===== config.mk =====
export PLATFORM = asap7
export DESIGN_NAME = bfs_iteration_ctrl
export DESIGN_NICKNAME = d
export VERILOG_FILES = /design/src/rtl/bfs_iteration_ctrl.sv
export SDC_FILE = /design/constraint.sdc
export NUM_CORES = 1
export LEC_CHECK = 0
export BUFFER_PORTS_ARGS = -buffer_cell BUFx2_ASAP7_75t_R
export CAP_MARGIN = 20
export CORE_ASPECT_RATIO = 1.5
export CORE_MARGIN = 1
export CORE_UTILIZATION = 48
export CORNER = TC
export DETAILED_ROUTE_END_ITERATION = 8
export GPL_ROUTABILITY_DRIVEN = 1
export GPL_TIMING_DRIVEN = 1
export PLACE_DENSITY = 0.79
export SLEW_MARGIN = 25
export SYNTH_ARGS = -nofsm -noshare
export SYNTH_HDL_FRONTEND = slang
export SYNTH_SLANG_ARGS = --single-unit

===== constraint.sdc =====
# times in ps, capacitances in fF
create_clock -name clk -period 750 [get_ports clk]
set_input_delay 37.5 -clock clk [delete_from_list [all_inputs] [get_ports clk]]
set_output_delay 37.5 -clock clk [all_outputs]
set_load 3 [all_outputs]

===== src/rtl/bfs_iteration_ctrl.sv =====
// -----------------------------------------------------------------------------
// bfs_iteration_ctrl
//
// Top-level BFS iteration sequencer. It holds the per-core pipeline in reset,
// injects the root vertex, then runs iterations. Each iteration collects
// iteration-end flags from every core into a sticky mask and counts updated
// active vertices. Once every core has ended, the controller either opens the
// next iteration or declares convergence.
//
// Optional build macro:
//   ITER_TIMEOUT_EN - adds a per-iteration watchdog. If an iteration stays in
//                     RUN for TIMEOUT_CYCLES cycles, the controller ends the
//                     run with timeout=1. Without the macro, timeout is tied
//                     to 0 and RUN waits for the mask indefinitely.
//
// Parameters:
//   CORE_NUM        number of cores (power of two, 2..64)
//   V_ID_WIDTH      vertex id width
//   ITER_WIDTH      iteration counter width
//   MAX_ITER        iteration cap (<= 2^ITER_WIDTH-1)
//   RST_CYCLES      core reset pulse length (1..15)
//   TIMEOUT_CYCLES  watchdog limit (ITER_TIMEOUT_EN only)
//
// Ports:
//   clk                  single clock
//   rst                  asynchronous active-low reset
//   start                launch pulse, honoured only in IDLE or DONE
//   root_v_id            root vertex, sampled on an accepted start
//   active_v_valid       per-core active-vertex valid
//   active_v_updated     per-core active-vertex updated flag
//   iteration_end        per-core iteration-end flag
//   iteration_end_valid  qualifies iteration_end
//   core_rst             synchronous active-high reset to the cores (all equal)
//   seed_v_id            latched root id, meaningful with seed_valid
//   seed_valid           one-cycle root injection
//   iter_start           one-cycle pulse opening every iteration
//   iter_id              current iteration index, starting at 0
//   upd_count            saturating updated-vertex count of this iteration
//   busy                 high in every state except IDLE and DONE
//   done                 level, high in DONE
//   cap_hit              DONE was reached through MAX_ITER
//   timeout              DONE was reached through the watchdog
// -----------------------------------------------------------------------------
module bfs_iteration_ctrl #(
    parameter int CORE_NUM       = 32,
    parameter int V_ID_WIDTH     = 32,
    parameter int ITER_WIDTH     = 16,
    parameter int MAX_ITER       = 65535,
    parameter int RST_CYCLES     = 4,
    parameter int TIMEOUT_CYCLES = 1 << 20
) (
    input  logic                  clk,
    input  logic                  rst,
    input  logic                  start,
    input  logic [V_ID_WIDTH-1:0] root_v_id,
    input  logic [CORE_NUM-1:0]   active_v_valid,
    input  logic [CORE_NUM-1:0]   active_v_updated,
    input  logic [CORE_NUM-1:0]   iteration_end,
    input  logic [CORE_NUM-1:0]   iteration_end_valid,
    output logic [CORE_NUM-1:0]   core_rst,
    output logic [V_ID_WIDTH-1:0] seed_v_id,
    output logic                  seed_valid,
    output logic                  iter_start,
    output logic [ITER_WIDTH-1:0] iter_id,
    output logic [31:0]           upd_count,
    output logic                  busy,
    output logic                  done,
    output logic                  cap_hit,
    output logic                  timeout
);

    localparam int                    CNT_W    = $clog2(CORE_NUM + 1);
    localparam logic [3:0]            RST_LAST = 4'(RST_CYCLES - 1);
    localparam logic [ITER_WIDTH-1:0] ITER_CAP = ITER_WIDTH'(MAX_ITER);

    typedef enum logic [2:0] {
        S_IDLE,
        S_INIT,
        S_SEED,
        S_RUN,
        S_CHECK,
        S_NEXT,
        S_DONE
    } state_t;

    state_t              state;
    logic [3:0]          rst_cnt;
    logic [CORE_NUM-1:0] end_mask;

    // -------------------------------------------------------------------------
    // Combinational datapath
    // -------------------------------------------------------------------------

    // Adder tree over the qualified update flags; the result feeds upd_count
    // directly, so there is exactly one register stage on this path.
    function automatic logic [CNT_W-1:0] popcount(input logic [CORE_NUM-1:0] v);
        logic [CNT_W-1:0] sum;
        sum = '0;
        for (int i = 0; i < CORE_NUM; i++) begin
            sum = sum + CNT_W'(v[i]);
        end
        return sum;
    endfunction

    logic [CNT_W-1:0]    upd_pop;
    logic [32:0]         upd_sum;
    logic [31:0]         upd_sat;
    logic [CORE_NUM-1:0] mask_merged;
    logic                mask_full;
    logic                launch;
    logic                wd_expire;

    assign upd_pop = popcount(active_v_valid & active_v_updated);
    assign upd_sum = {1'b0, upd_count} + 33'(upd_pop);
    // The carry out of the 33-bit sum means the 32-bit count has wrapped,
    // so pin it at all-ones instead.
    assign upd_sat = upd_sum[32] ? '1 : upd_sum[31:0];

    // The incoming ends are OR-ed in combinationally so RUN can leave in the
    // same cycle the last core reports. A valid end=0 contributes nothing,
    // so it cannot clear a bit that is already set.
    assign mask_merged = end_mask | (iteration_end_valid & iteration_end);
    assign mask_full   = &mask_merged;

    assign launch = start && ((state == S_IDLE) || (state == S_DONE));

    // -------------------------------------------------------------------------
    // Sequencer
    // -------------------------------------------------------------------------
    // NOTE: state and registered outputs use non-blocking assignments only, so
    // every branch reads the values held before this clock edge.
    always_ff @(posedge clk or negedge rst) begin
        if (!rst) begin
            state      <= S_IDLE;
            rst_cnt    <= '0;
            end_mask   <= '0;
            core_rst   <= '1;
            seed_v_id  <= '0;
            seed_valid <= 1'b0;
            iter_start <= 1'b0;
            iter_id    <= '0;
            upd_count  <= '0;
            busy       <= 1'b0;
            done       <= 1'b0;
            cap_hit    <= 1'b0;
        end else begin
            // The two strobes are single-cycle by default and are raised only
            // on the transitions into SEED and NEXT.
            seed_valid <= 1'b0;
            iter_start <= 1'b0;

            unique case (state)
                S_IDLE, S_DONE: begin
                    if (launch) begin
                        state     <= S_INIT;
                        seed_v_id <= root_v_id;
                        iter_id   <= '0;
                        upd_count <= '0;
                        end_mask  <= '0;
                        cap_hit   <= 1'b0;
                        core_rst  <= '1;
                        rst_cnt   <= '0;
                        busy      <= 1'b1;
                        done      <= 1'b0;
                    end
                end

                S_INIT: begin
                    if (rst_cnt == RST_LAST) begin
                        state      <= S_SEED;
                        core_rst   <= '0;
                        seed_valid <= 1'b1;
                        iter_start <= 1'b1;
                    end else begin
                        rst_cnt <= rst_cnt + 4'd1;
                    end
                end

                S_SEED: begin
                    state <= S_RUN;
                end

                S_RUN: begin
                    upd_count <= upd_sat;
                    end_mask  <= mask_merged;
                    // The watchdog wins over a mask that completes in the
                    // same cycle.
                    if (wd_expire) begin
                        state <= S_DONE;
                        busy  <= 1'b0;
                        done  <= 1'b1;
                    end else if (mask_full) begin
                        state <= S_CHECK;
                    end
                end

                S_CHECK: begin
                    // The decision uses the count registered at the end of
                    // RUN, which already includes any update that arrived with
                    // the final end. Updates seen during CHECK are still added.
                    upd_count <= upd_sat;
                    if (upd_count == '0) begin
                        state <= S_DONE;
                        busy  <= 1'b0;
                        done  <= 1'b1;
                    end else if (iter_id == ITER_CAP) begin
                        state   <= S_DONE;
                        busy    <= 1'b0;
                        done    <= 1'b1;
                        cap_hit <= 1'b1;
                    end else begin
                        state      <= S_NEXT;
                        iter_id    <= iter_id + 1'b1;
                        iter_start <= 1'b1;
                        end_mask   <= '0;
                        upd_count  <= '0;
                    end
                end

                S_NEXT: begin
                    state <= S_RUN;
                end

                default: begin
                    state <= S_IDLE;
                end
            endcase
        end
    end

    // -------------------------------------------------------------------------
    // Per-iteration watchdog
    // -------------------------------------------------------------------------
`ifdef ITER_TIMEOUT_EN
    localparam int              WD_W    = $clog2(TIMEOUT_CYCLES + 1);
    localparam logic [WD_W-1:0] WD_LAST = WD_W'(TIMEOUT_CYCLES - 1);

    logic [WD_W-1:0] wd_cnt;
    logic            timeout_q;

    // wd_cnt counts RUN cycles since the last iter_start. It equals WD_LAST
    // during the TIMEOUT_CYCLES-th RUN cycle, and DONE follows that cycle.
    assign wd_expire = (state == S_RUN) && (wd_cnt == WD_LAST);

    always_ff @(posedge clk or negedge rst) begin
        if (!rst) begin
            wd_cnt    <= '0;
            timeout_q <= 1'b0;
        end else begin
            if (iter_start) begin
                wd_cnt <= '0;
            end else if (state == S_RUN) begin
                wd_cnt <= wd_cnt + 1'b1;
            end

            if (launch) begin
                timeout_q <= 1'b0;
            end else if (wd_expire) begin
                timeout_q <= 1'b1;
            end
        end
    end

    assign timeout = timeout_q;
`else
    assign wd_expire = 1'b0;
    assign timeout   = 1'b0;
`endif

endmodule


# Word level (Yosys, flattened, before mapping)
# Cells that the tools add are included.
classes:
  shifts: 0
  multipliers: 0
  eq_ne: 16
  order_cmp: 0
  add_sub_neg: 34
  div_mod_pow: 0
  mux: 39
  bitwise: 3
  n_reduce_logical: 19
ops:
  columns: ["op", "n"]
  rows:
  - ["32-bit 2-to-1 mux", 8]
  - ["32-bit case mux with 3 select lines", 2]
  - ["6-bit by 1-bit adder with 6-bit output", 26]
  - ["32-bit AND", 2]
  - ["32-bit case mux with 2 select lines", 1]
  - ["16-bit 2-to-1 mux", 3]
  - ["32-bit by 6-bit adder with 33-bit output", 1]
  - ["32-bit zero test", 1]
  - ["32-bit OR", 1]
  - ["16-bit case mux with 2 select lines", 1]
  - ["32-bit AND reduction", 1]
  - ["16-bit by 1-bit adder with 16-bit output, second input constant", 1]
  - ["16-bit == test, second input constant", 1]
  - ["3-bit case mux with 5 select lines", 1]
  - ["2-bit != test, second input constant", 7]
  - ["3-bit AND reduction", 4]
  - ["4-bit AND reduction", 3]
  - ["1-bit 2-to-1 mux", 11]
  - ["3-bit == test, second input constant", 3]
  - ["3-bit 2-to-1 mux", 3]
  - ["4-bit 2-to-1 mux", 2]
  - ["1-bit case mux with 2 select lines", 4]
  - ["4-bit case mux with 2 select lines", 1]
  - ["5-bit by 1-bit adder with 6-bit output", 1]
  - ["other kinds (17)", 22]
word_totals:
  mem_bits_rw: 0
  wordCells: 123
  mem_bits_ro: 0
  input_bits: 163
  reg_bits: 156
  latchBits: 0
  n_memories: 0

# Depth between registers and ports, before layout
# Gate-level depths: netlist of the first run.
logic_depth:
  ltp_word: 37
  depth_mapped: 24

# Least setup slack after synthesis of the first run
# Ideal clock, no wire load.
synth_timing:
  path_type: "flip-flop to flip-flop"
  from: "reg upd_count[0]"
  to: "reg upd_count[22]"
  n_path_buf: 1
  stages_incl_launch_ff: 23
  path_slack_ps: -82.2
  t_arrival_ps: 811.4
  cell_sequence: "DFFASRHQNx1 > FAx1 > FAx1 > INVx1 > FAx1 > INVx1 > FAx1 > INVx1 > FAx1 > INVx1 > FAx1 > FAx1 > INVx1 > FAx1 > INVx1 > MAJx2 > MAJx2 > OR3x1 > AOI211x1 > BUFx2 > AND4x1 > AO21x1 > AO22x1"
synth_via:
  elab_chain_len: 5
synth_rtl:
  columns: ["item", "line_no", "text"]
  rows:
  - ["from (decl)", "65", "output logic [31:0] upd_count,"]
  - ["from (signal assigned)", "184", "upd_count <= upd_sat;"]
  - ["from (signal assigned)", "201", "upd_count <= upd_sat;"]
  - ["32-bit by 6-bit adder with 33-bit output", "114", "assign upd_sum = {1'b0, upd_count} + 33'(upd_pop);"]
  - ["32-bit 2-to-1 mux", "117", "assign upd_sat = upd_sum[32] ? '1 : upd_sum[31:0];"]
  - ["32-bit 2-to-1 mux", "206", "end else if (iter_id == ITER_CAP) begin"]
  - ["32-bit 2-to-1 mux", "202", "if (upd_count == '0) begin"]
  - ["32-bit case mux with 3 select lines *", "152", "unique case (state)"]
# Mark *: on every way between the ends. The rest lies on a longest branch, timed or not.
# A chain may end at the register's enable or synchronous reset.

# Worst setup path after layout of the first run
# Same ends and word-level chain as after synthesis.

==> results of run 1 <==
==> cells in the mapped netlist (2+ instances only) <==
cell type / n / share of area
FAx1: 26 / 0.045
AO22x1: 17 / 0.019
NOR2x1: 54 / 0.040
AO21x1: 84 / 0.062
AND5x1: 8 / 0.0078
AO32x1: 2 / 0.0020
BUFx3: 8 / 0.0059
OR3x2: 3 / 0.0026
INVx1: 144 / 0.053
AND4x1: 28 / 0.024
BUFx6f: 2 / 0.0024
AOI21x1: 8 / 0.0078
AND2x2: 74 / 0.054
OAI21x1: 21 / 0.021
OR4x1: 13 / 0.011
OA211x2: 8 / 0.0078
AOI211x1: 7 / 0.010
OR2x2: 10 / 0.0073
XOR2x2: 4 / 0.0054
XNOR2x2: 14 / 0.019
OR3x1: 29 / 0.021
NAND2x1: 55 / 0.040
DFFASRHQNx1: 125 / 0.40
AND3x1: 23 / 0.017
OR5x1: 9 / 0.0088
OA21x2: 54 / 0.046
OAI22x1: 3 / 0.0037
AO221x1: 7 / 0.0086
BUFx2: 63 / 0.039
MAJx2: 2 / 0.0022
==> worst max-delay path, stage by stage (launching register included) <==
cell         delay [ps]
DFFASRHQNx1          71
FAx1                 59
BUFx3                26
FAx1                 52
INVx1                17
FAx1                 42
INVx1                18
FAx1                 47
INVx1                20
FAx1                 38
INVx1                17
FAx1                 69
FAx1                 33
INVx1                22
FAx1                 30
INVx1                16
MAJx2                31
MAJx2                31
OR3x1                31
AOI211x1             29
BUFx3                34
AND4x1               38
AO21x1               22
AO22x1               22
==> what timing repair did <==
action / CTS / global route
setup endpoints to repair: 32 / 32
endpoints found under the hold margin: 71 / 32
pin swaps: 6 / 5
gates resized for setup: 2 / 2
hold buffers: 99 / 2
cloned: 2 / 0
setup buffers: 5 / 2
==> flip-flops by register name, indices dropped and copies added (netlist names), 3 cells and up <==
name       cells
upd_count     32
rst_cnt        4
seed_v_id     32
state          3
end_mask      32
iter_id       16
==> per-layer routing <==
layer,share of wire,vias to the layer above,GRT usage
M1,-,3786,-
M2,0.31,5344,0.216
M3,0.53,697,0.248
M4,0.11,138,0.0410
M5,0.049,0,0.0391
M6,0,0,0
M7,0,-,0
==> cell type report <==
| class | count | area [sq um] |
|---|---|---|
| Multi-Input combinational cell | 570 | 60.0 |
| Sequential cell | 125 | 47.4 |
| Tie cell | 126 | 5.51 |
| Clock buffer | 20 | 3.95 |
| Clock inverter | 12 | 1.04 |
| Fill cell | 1224 | 85.2 |
| Inverter | 144 | 6.30 |
| Tap cell | 142 | 4.14 |
| Timing Repair Buffer | 415 | 31.8 |
==> logic make-up (layout without fill, tap and decap cells) <==
kind of cell             count (synthesis)  in the layout
buffers and inverters                  218            591
XOR/XNOR                                18             18
flip-flops                             125            125
other                                    2            126
adder cells (fa/ha/maj)                 28             28
AO/OA/AOI/OAI                          212            212
AND/OR/NAND/NOR                        311            312
==> per-stage QoR <==
step	cell area, sq um	power (uW)	setup TNS (ps)	hold slack [ps]
3_5_place_dp	146	1050	-2712	57.6
3_3_place_gp	146	1040	-2163	56.9
6_report	160	1270	-2489	7.47
5_1_grt	160	1320	-3872	3.51
2_1_floorplan	125	900	-1539	10.8
4_1_cts	159	1270	-2480	4.82
==> worst paths after layout <==
| check | from | to |
|---|---|---|
| worst max-delay path | upd_count[0]$_DFFE_PN0P_ | upd_count[22]$_DFFE_PN0P_ |
| min in group asynchronous | rst | end_mask[16]$_DFFE_PN0P_ |
| worst min-delay path | root_v_id[21] | seed_v_id[21]$_DFFE_PN0P_ |
| worst max register to register | upd_count[0]$_DFFE_PN0P_ | upd_count[22]$_DFFE_PN0P_ |
| worst min register to register | done$_DFFE_PN0P_ | done$_DFFE_PN0P_ |
| max in group asynchronous | rst | iter_id[6]$_DFFE_PN0P_ |
==> report_power, final <==
part | switching [uW] | internal [uW] | leakage [uW]
clock network | 87.5 | 116 | 0.00709
registers | 40.2 | 238 | 0.0194
logic | 405 | 387 | 0.0993
total | 533 | 742 | 0.126
==> layout by cell type, fill, tap and decap left out, drive strengths merged, types with 17 or more instances in the layout <==
cell type	netlist	final
BUF	74	435
INV	144	156
DFFASRHQN	125	125
TIEHI	1	125
AO21	84	84
AND2	75	75
NAND2	56	56
NOR2	54	54
OA21	54	54
OR3	32	32
AND4	28	28
FA	26	26
AND3	24	25
OAI21	21	21
AO22	17	17
==> impl_metrics.json, run 1 <==
{
  "vias": 9965,
  "finalMaxSlewViolations": 0,
  "syn_area_per_cell_sq_um": 0.130,
  "fin_crit_sh": 1.12,
  "hold_class": "in2reg",
  "netlist_area_sq_um": 119,
  "core_sq_um": 245,
  "drc": 0,
  "grt_pass1_wl_um": 4650,
  "synthSimpleGateAreaFrac": 0.241,
  "pin_count": 281,
  "clk_latency_ps": 84,
  "hold_depth": 4,
  "dr.pass1.iters": 4,
  "dp_slack_ps": -98.0,
  "setup_violations": 32,
  "run_status": "finished, violations left",
  "critPathLaunchType": "flip-flop",
  "ys_ff_latch": 125,
  "synth_comb_area_leader": "simple AND/OR/NAND/NOR gates",
  "vdd_ir_drop_max_v": 0.00291,
  "synth_adder_area_share": 0.0467,
  "synth_ff_type": "DFFASRHQNx1",
  "period_minus_slack_ps": 840,
  "overflow": 0,
  "arrival_ps": 904,
  "drtAntennaViolNets": 0,
  "m3_wirelength_um": 1550,
  "hold_violations": 0,
  "synthXorXnorAreaFrac": 0.0242,
  "antenna_cells": 0,
  "io_buffers": 279,
  "rows": 71,
  "clk_path_buf_depth": 2,
  "yosys.cell_types.count": 39,
  "track_usage": 0.112,
  "drive_gt1_frac": 0.441,
  "nets": 1588,
  "relSlewSlack": 0.328,
  "crit_required_ps": 813,
  "m4_length_um": 320,
  "cts.sinks": 125,
  "place_hpwl_um": 2160,
  "ff2ff_path_depth": 23,
  "dp_cells": 1411,
  "numCtsBuffers": 17,
  "cts_tree": "built",
  "wl_m2_um": 917,
  "worstMarginPinSlew_ps": 215,
  "p_leak_uw": 0.126,
  "rsz0062_at_grt": "yes",
  "ys_seq_area_frac": 0.398,
  "endpoint_kind": "flip-flop",
  "clock_skew_ps": 6.72,
  "initial_core_util": 0.486,
  "stdcell_count": 1554,
  "wire_per_inst_um": 1.89,
  "drtIter0Drc": 192,
  "gp_congestion": 0.576,
  "power.density_nw_per_um2": 7960,
  "drt_wl_total_um": 2940,
  "root_buffer": "BUFx4",
  "fmax_mhz": 1190,
  "r2r_slack_ps": -90,
  "cts.htree.levels": 4,
  "via_per_inst": 6.41,
  "final_util": 0.653,
  "area_growth_pct": 34.3,
  "dieArea_sq_um": 317,
  "die_h_um": 21.3,
  "synthCells": 914,
  "failed_checks": "negative setup slack",
  "die_x_um": 14.9,
  "grt_pass1_vias": 9723,
  "timing_worst_setup_path_type": "reg2reg",
  "async_reset_ff_frac": 1.00,
  "fin_ws_ps": -90.5,
  "synth_compound_area_frac": 0.189,
  "worstPathMaxFanout": 5,
  "grt_max_degree": 126,
  "clkTransAtPathRegs_ps": 16,
  "yosysWarnings": 1,
  "maxCapViolCount": 0
}
Power figures use the tool's default switching activity.
==> run 2: changes to the inputs <==
REMOVE_ABC_BUFFERS = 1   (was not set)
==> impl_metrics.json, run 2 (synthesis results as in run 1) <==
{
  "run_status": "finished, violations left",
  "failed_checks": "negative setup slack",
  "wl_m2_um": 892,
  "clk_path_buf_depth": 2,
  "root_buffer": "BUFx4",
  "finalMaxSlewViolations": 0,
  "timing_worst_setup_path_type": "reg2reg",
  "die_h_um": 21.3,
  "drtAntennaViolNets": 0,
  "vdd_ir_drop_max_v": 0.00330,
  "grt_pass1_wl_um": 4680,
  "numCtsBuffers": 17,
  "cts.htree.levels": 4,
  "hold_violations": 0,
  "cts_tree": "built",
  "dr.pass1.iters": 4,
  "fin_crit_sh": 1.12,
  "cts.sinks": 125,
  "wire_per_inst_um": 1.91,
  "drive_gt1_frac": 0.439,
  "dieArea_sq_um": 317,
  "initial_core_util": 0.486,
  "core_sq_um": 245,
  "final_util": 0.651,
  "area_growth_pct": 33.9,
  "power.density_nw_per_um2": 8010,
  "final_common_cell": "BUFx2",
  "overflow": 0,
  "total_power_uw": 1280,
  "grt_pass1_vias": 9799,
  "endpoint_kind": "flip-flop",
  "clock_skew_ps": 5.83,
  "clkTransAtPathRegs_ps": 14,
  "gp_congestion": 0.579,
  "hold_depth": 4,
  "die_x_um": 14.9,
  "drc": 0,
  "dp_slack_ps": -90.6,
  "setup_violations": 32,
  "stdcell_count": 1549,
  "relSlewSlack": 0.343,
  "reg.largest.list": "end_mask x32, seed_v_id x32, upd_count x32",
  "io_buffers": 279,
  "vias": 10119,
  "maxCapViolCount": 0,
  "p_leak_uw": 0.125,
  "rsz0062_at_grt": "yes",
  "track_usage": 0.113,
  "clk_latency_ps": 85,
  "layout_common_cells": "BUFx2 (382), INVx1 (144), DFFASRHQNx1 (125), TIEHIx1 (125), AO21x1 (84)",
  "rows": 71,
  "worstMarginPinSlew_ps": 210,
  "antenna_cells": 0,
  "m4_length_um": 325,
  "crit_buf_inv": 7,
  "fin_ws_ps": -89.5,
  "cp.depth": 22,
  "hold_class": "in2reg",
  "path_cells": "FAx1 > FAx1 > INVx1 > FAx1 > INVx1 > FAx1 > INVx1 > FAx1 > INVx1 > FAx1 > FAx1 > INVx1 > FAx1 > INVx1 > MAJx2 > MAJx2 > OR3x1 > AOI211x1 > BUFx6f > AND4x1 > AO21x1 > AO22x1",
  "crit_required_ps": 814,
  "ff2ff_path_depth": 22,
  "slowest_stage": "FAx1",
  "max_stage_delay_ps": 74,
  "holdWs_ps": 6.17,
  "critical-path-top-delay-family": "adder cells",
  "nets": 1583,
  "pin_count": 281,
  "worstPathMaxFanout": 5,
  "drtIter0Drc": 137,
  "crit_top_cell": "FAx1",
  "place_hpwl_um": 2200,
  "drt_wl_total_um": 2960,
  "grt_max_degree": 98,
  "arrival_ps": 904,
  "fmax_mhz": 1190,
  "dp_cells": 1407,
  "m3_wirelength_um": 1600,
  "period_minus_slack_ps": 840,
  "critPathLaunchType": "flip-flop",
  "via_per_inst": 6.53
}
run 2: cell types whose count changed in the layout (fill, tap and decap cells not counted), moves of 2 or more:
cell,before,now
BUFx10,18,20
BUFx2,380,382
BUFx3,28,24
BUFx8,1,3
INVx4,4,2
run 2: power breakdown:
group / total, uW / switching, uW / internal [uW]
clock network: 216 / 82.0 / 134
registers: 279 / 40.8 / 238
logic: 783 / 401 / 382
total: 1280 / 524 / 754
run 2: timing repair:
| action | in CTS | in global routing |
|---|---|---|
| resized for setup | 1 | 2 |
| setup endpoints to repair | 32 | 32 |
| hold buffers | 101 | 1 |
| setup buffers | 4 | 2 |
| pin swaps | 5 | 1 |
| endpoints found under the hold margin | 93 | 6 |
| gates cloned | 1 | 0 |
run 2: final timing paths:
path	startpoint	to	slack, ps
setup / recovery	upd_count[0]$_DFFE_PN0P_	upd_count[22]$_DFFE_PN0P_	-90
hold / removal	root_v_id[24]	seed_v_id[24]$_DFFE_PN0P_	6
setup reg to reg	upd_count[0]$_DFFE_PN0P_	upd_count[22]$_DFFE_PN0P_	-90
hold reg to reg	done$_DFFE_PN0P_	done$_DFFE_PN0P_	56
max in group asynchronous	rst	core_rst[30]$_DFFE_PN1P_	596
min in group asynchronous	rst	upd_count[22]$_DFFE_PN0P_	11
run 2: worst min-delay path, delay by kind of cell:
family | cells | cell delay (ps)
buffers and inverters | 2 | 32
AO/OA/AOI/OAI | 1 | 17
AND/OR/NAND/NOR | 1 | 19
run 2: layer usage:
metal	global-route usage	up-vias	share of wire
M7	0	-	0
M6	0	0	0
M5	0.0414	2	0.048
M4	0.0423	159	0.11
M3	0.255	772	0.54
M2	0.212	5412	0.30
M1	-	3774	-
run 2: per-stage QoR:
| stage | instance area, sq um | setup TNS [ps] |
|---|---|---|
| global route | 160 | -3632 |
| floorplan | 119 | -4018 |
| CTS | 159 | -2580 |
| global placement | 146 | -2152 |
| detailed placement | 146 | -2570 |
| finish | 160 | -2602 |
run 2: layout make-up:
class	count	area, sq um
Clock buffer	25	4.78
Clock inverter	7	0.569
Fill cell	1229	85.7
Inverter	144	6.30
Multi-Input combinational cell	569	59.9
Sequential cell	125	47.4
Tap cell	142	4.14
Tie cell	126	5.51
Timing Repair Buffer	411	31.0
==> run 3: changes to the inputs <==
ABC_AREA = 1   (was not set)
CORE_UTILIZATION = 54   (was 48)
PLACE_DENSITY = 0.83   (was 0.79)
clock period = 950 ps   (was 750 ps; I/O delays follow)
==> impl_metrics.json, run 3 <==
{
  "run_status": "completed",
  "critPathLaunchType": "flip-flop",
  "drt_wl_total_um": 2960,
  "drtIter0Drc": 205,
  "final_common_cell": "BUFx2",
  "overflow": 0,
  "initial_core_util": 0.549,
  "relSlewSlack": 0.275,
  "io_buffers": 279,
  "hold_class": "in2reg",
  "power.density_nw_per_um2": 5860,
  "hold_depth": 5,
  "finalSetupTns_ps": 0,
  "clk_latency_ps": 86,
  "die_h_um": 20.8,
  "swShare": 0.455,
  "dr.pass1.iters": 4,
  "yosysWarnings": 1,
  "ff2ff_path_depth": 24,
  "drive_gt1_frac": 0.348,
  "ys_top_cells_by_area": "DFFASRHQNx1 (37%), INVx1 (6.6%), OAI21x1 (6.3%)",
  "clock_skew_ps": 7.39,
  "rsz0062_at_grt": "no",
  "p_leak_uw": 0.124,
  "pin_count": 281,
  "setup_violations": 0,
  "rows": 69,
  "area_growth_pct": 27.7,
  "grt_pass1_vias": 9954,
  "netlist_area_sq_um": 128,
  "cts.sinks": 125,
  "cts.htree.levels": 4,
  "yosys.cell_types.count": 40,
  "period_minus_slack_ps": 900,
  "fin_crit_sh": 0.948,
  "worstMarginPinSlew_ps": 232,
  "numCtsBuffers": 17,
  "clk_path_buf_depth": 2,
  "final_util": 0.701,
  "fmax_mhz": 1110,
  "root_buffer": "BUFx4",
  "place_hpwl_um": 2330,
  "antenna_cells": 0,
  "async_reset_ff_frac": 1.00,
  "maxCapViolCount": 0,
  "vias": 10116,
  "ys_ff_latch": 125,
  "grt_pass1_wl_um": 4720,
  "intPower_uw": 520,
  "drc": 0,
  "yosysMostFrequentCell": "INVx1",
  "ys_top_cells_by_count": "INVx1 (192), DFFASRHQNx1 (125), AO21x1 (84), NAND2x1 (69), OAI21x1 (69)",
  "clkTransAtPathRegs_ps": 14,
  "core_sq_um": 232,
  "worstPathMaxFanout": 9,
  "synthCells": 993,
  "synth_top_cell_by_area": "DFFASRHQNx1",
  "vdd_ir_drop_max_v": 0.00278,
  "wire_per_inst_um": 1.88,
  "p_sw_uw": 434,
  "reg.largest.list": "end_mask x32, seed_v_id x32, upd_count x32",
  "yosysTopAreaCellShare": 0.372,
  "layout_common_cells": "BUFx2 (345), INVx1 (192), DFFASRHQNx1 (125), TIEHIx1 (125), AO21x1 (84)",
  "hold_violations": 0,
  "pwr-share-clk": 0.177,
  "grt_max_degree": 64,
  "finalMaxSlewViolations": 0,
  "timing_worst_setup_path_type": "reg2reg",
  "track_usage": 0.120,
  "nets": 1612,
  "ys_seq_area_frac": 0.372,
  "dieArea_sq_um": 303,
  "cts_tree": "built",
  "endpoint_kind": "flip-flop",
  "via_per_inst": 6.44,
  "arrival_ps": 956,
  "cts_resized": 0,
  "die_x_um": 14.5,
  "gp_congestion": 0.593,
  "synth_ff_type": "DFFASRHQNx1",
  "crit_required_ps": 1006,
  "fillers": 1147,
  "seqPwrFrac": 0.236,
  "drtAntennaViolNets": 0,
  "syn_area_per_cell_sq_um": 0.128,
  "comb_power_share": 0.587
}
## run 3: cell count changes after synthesis, moves of 11 or more
cell / before / now
INVx1: 144 / 192
NAND3x1: 1 / 15
OA21x2: 54 / 10
OAI21x1: 21 / 69
OAI22x1: 3 / 25
XOR2x2: 4 / 17
AO22x1: 17 / 3
NAND2x1: 55 / 69
AND3x1: 23 / 67
AOI21x1: 8 / 46
AND4x1: 28 / 14
AND2x2: 74 / 53
XNOR2x2: 14 / 3
OR3x1: 29 / 2
## run 3: power by group through the flow
stage | logic (uW) | clock network (uW) | registers, uW
floorplan | 438 | 0 | 223
global placement | 537 | 0 | 226
detailed placement | 544 | 0 | 227
CTS | 557 | 171 | 225
global route | 586 | 176 | 227
finish | 560 | 169 | 225
## run 3: final timing paths
path | startpoint | end | slack, ps
min in group asynchronous | rst | upd_count[30]$_DFFE_PN0P_ | 9
worst max register to register | upd_count[0]$_DFFE_PN0P_ | upd_count[8]$_DFFE_PN0P_ | 50
worst min-delay path | iteration_end[25] | end_mask[25]$_DFFE_PN0P_ | 5
worst max-delay path | upd_count[0]$_DFFE_PN0P_ | upd_count[8]$_DFFE_PN0P_ | 50
worst min register to register | end_mask[13]$_DFFE_PN0P_ | end_mask[13]$_DFFE_PN0P_ | 55
max in group asynchronous | rst | seed_v_id[11]$_DFFE_PN0P_ | 765
## run 3: timing repair
item                                    CTS  global route
hold buffers                             65             0
hold endpoints to repair                 73             0
setup buffers                             0             4
endpoints found under the setup margin    0             5
## run 3: critical path, stage by stage, from the launching register on
cell and delay [ps]:
DFFASRHQNx1 77, FAx1 80, FAx1 73, INVx1 19
FAx1 44, INVx1 19, FAx1 44, INVx1 19
FAx1 42, INVx1 20, FAx1 77, FAx1 38
INVx1 23, FAx1 36, AO21x1 30, INVx1 10
MAJx2 36, NOR2x2 17, NAND2x2 12, NAND2x2 26
NAND2x2 21, NOR2x2 35, BUFx3 40, AOI21x1 15
OAI22x1 13
## run 3: final cells by class
| type | instances | area (sq um) | area share |
|---|---|---|---|
| Tie cell | 126 | 5.51 | 0.0339 |
| Sequential cell | 125 | 47.4 | 0.291 |
| Inverter | 204 | 9.19 | 0.0564 |
| Clock buffer | 27 | 5.00 | 0.0307 |
| Clock inverter | 3 | 0.248 | 0.00152 |
| Multi-Input combinational cell | 593 | 65.1 | 0.400 |
| Tap cell | 138 | 4.02 | 0.0247 |
| Timing Repair Buffer | 356 | 26.3 | 0.162 |
## run 3: kinds of logic (layout without fill, tap and decap cells)
| kind of cell | after synthesis | in the layout | synth area share |
|---|---|---|---|
| flip-flops | 125 | 125 | 0.372 |
| AND/OR/NAND/NOR | 304 | 304 | 0.235 |
| XOR/XNOR | 21 | 21 | 0.0265 |
| other | 2 | 126 | 0.000686 |
| adder cells (fa/ha/maj) | 27 | 27 | 0.0426 |
| AO/OA/AOI/OAI | 241 | 241 | 0.207 |
| buffers and inverters | 273 | 590 | 0.117 |
## run 3: metal layers
| layer | GRT usage | vias up | wire length (um) |
|---|---|---|---|
| M6 | 0 | 0 | 0 |
| M1 | - | 3823 | - |
| M4 | 0.0406 | 169 | 334 |
| M7 | 0 | - | 0 |
| M5 | 0.0481 | 0 | 173 |
| M2 | 0.230 | 5383 | 874 |
| M3 | 0.265 | 741 | 1580 |
## run 3: metrics by stage
step	area (sq um)	worst slack [ps]	hold slack (ps)	cells	total power, uW
3_5_place_dp	152	38.9	55.9	1473	772
4_1_cts	162	31.9	1.23	1568	952
3_3_place_gp	152	60.5	55.2	1471	763
6_report	163	49.7	4.82	1572	954
5_1_grt	163	8.14	0.346	1572	989
2_1_floorplan	127	96.0	20.8	1048	661
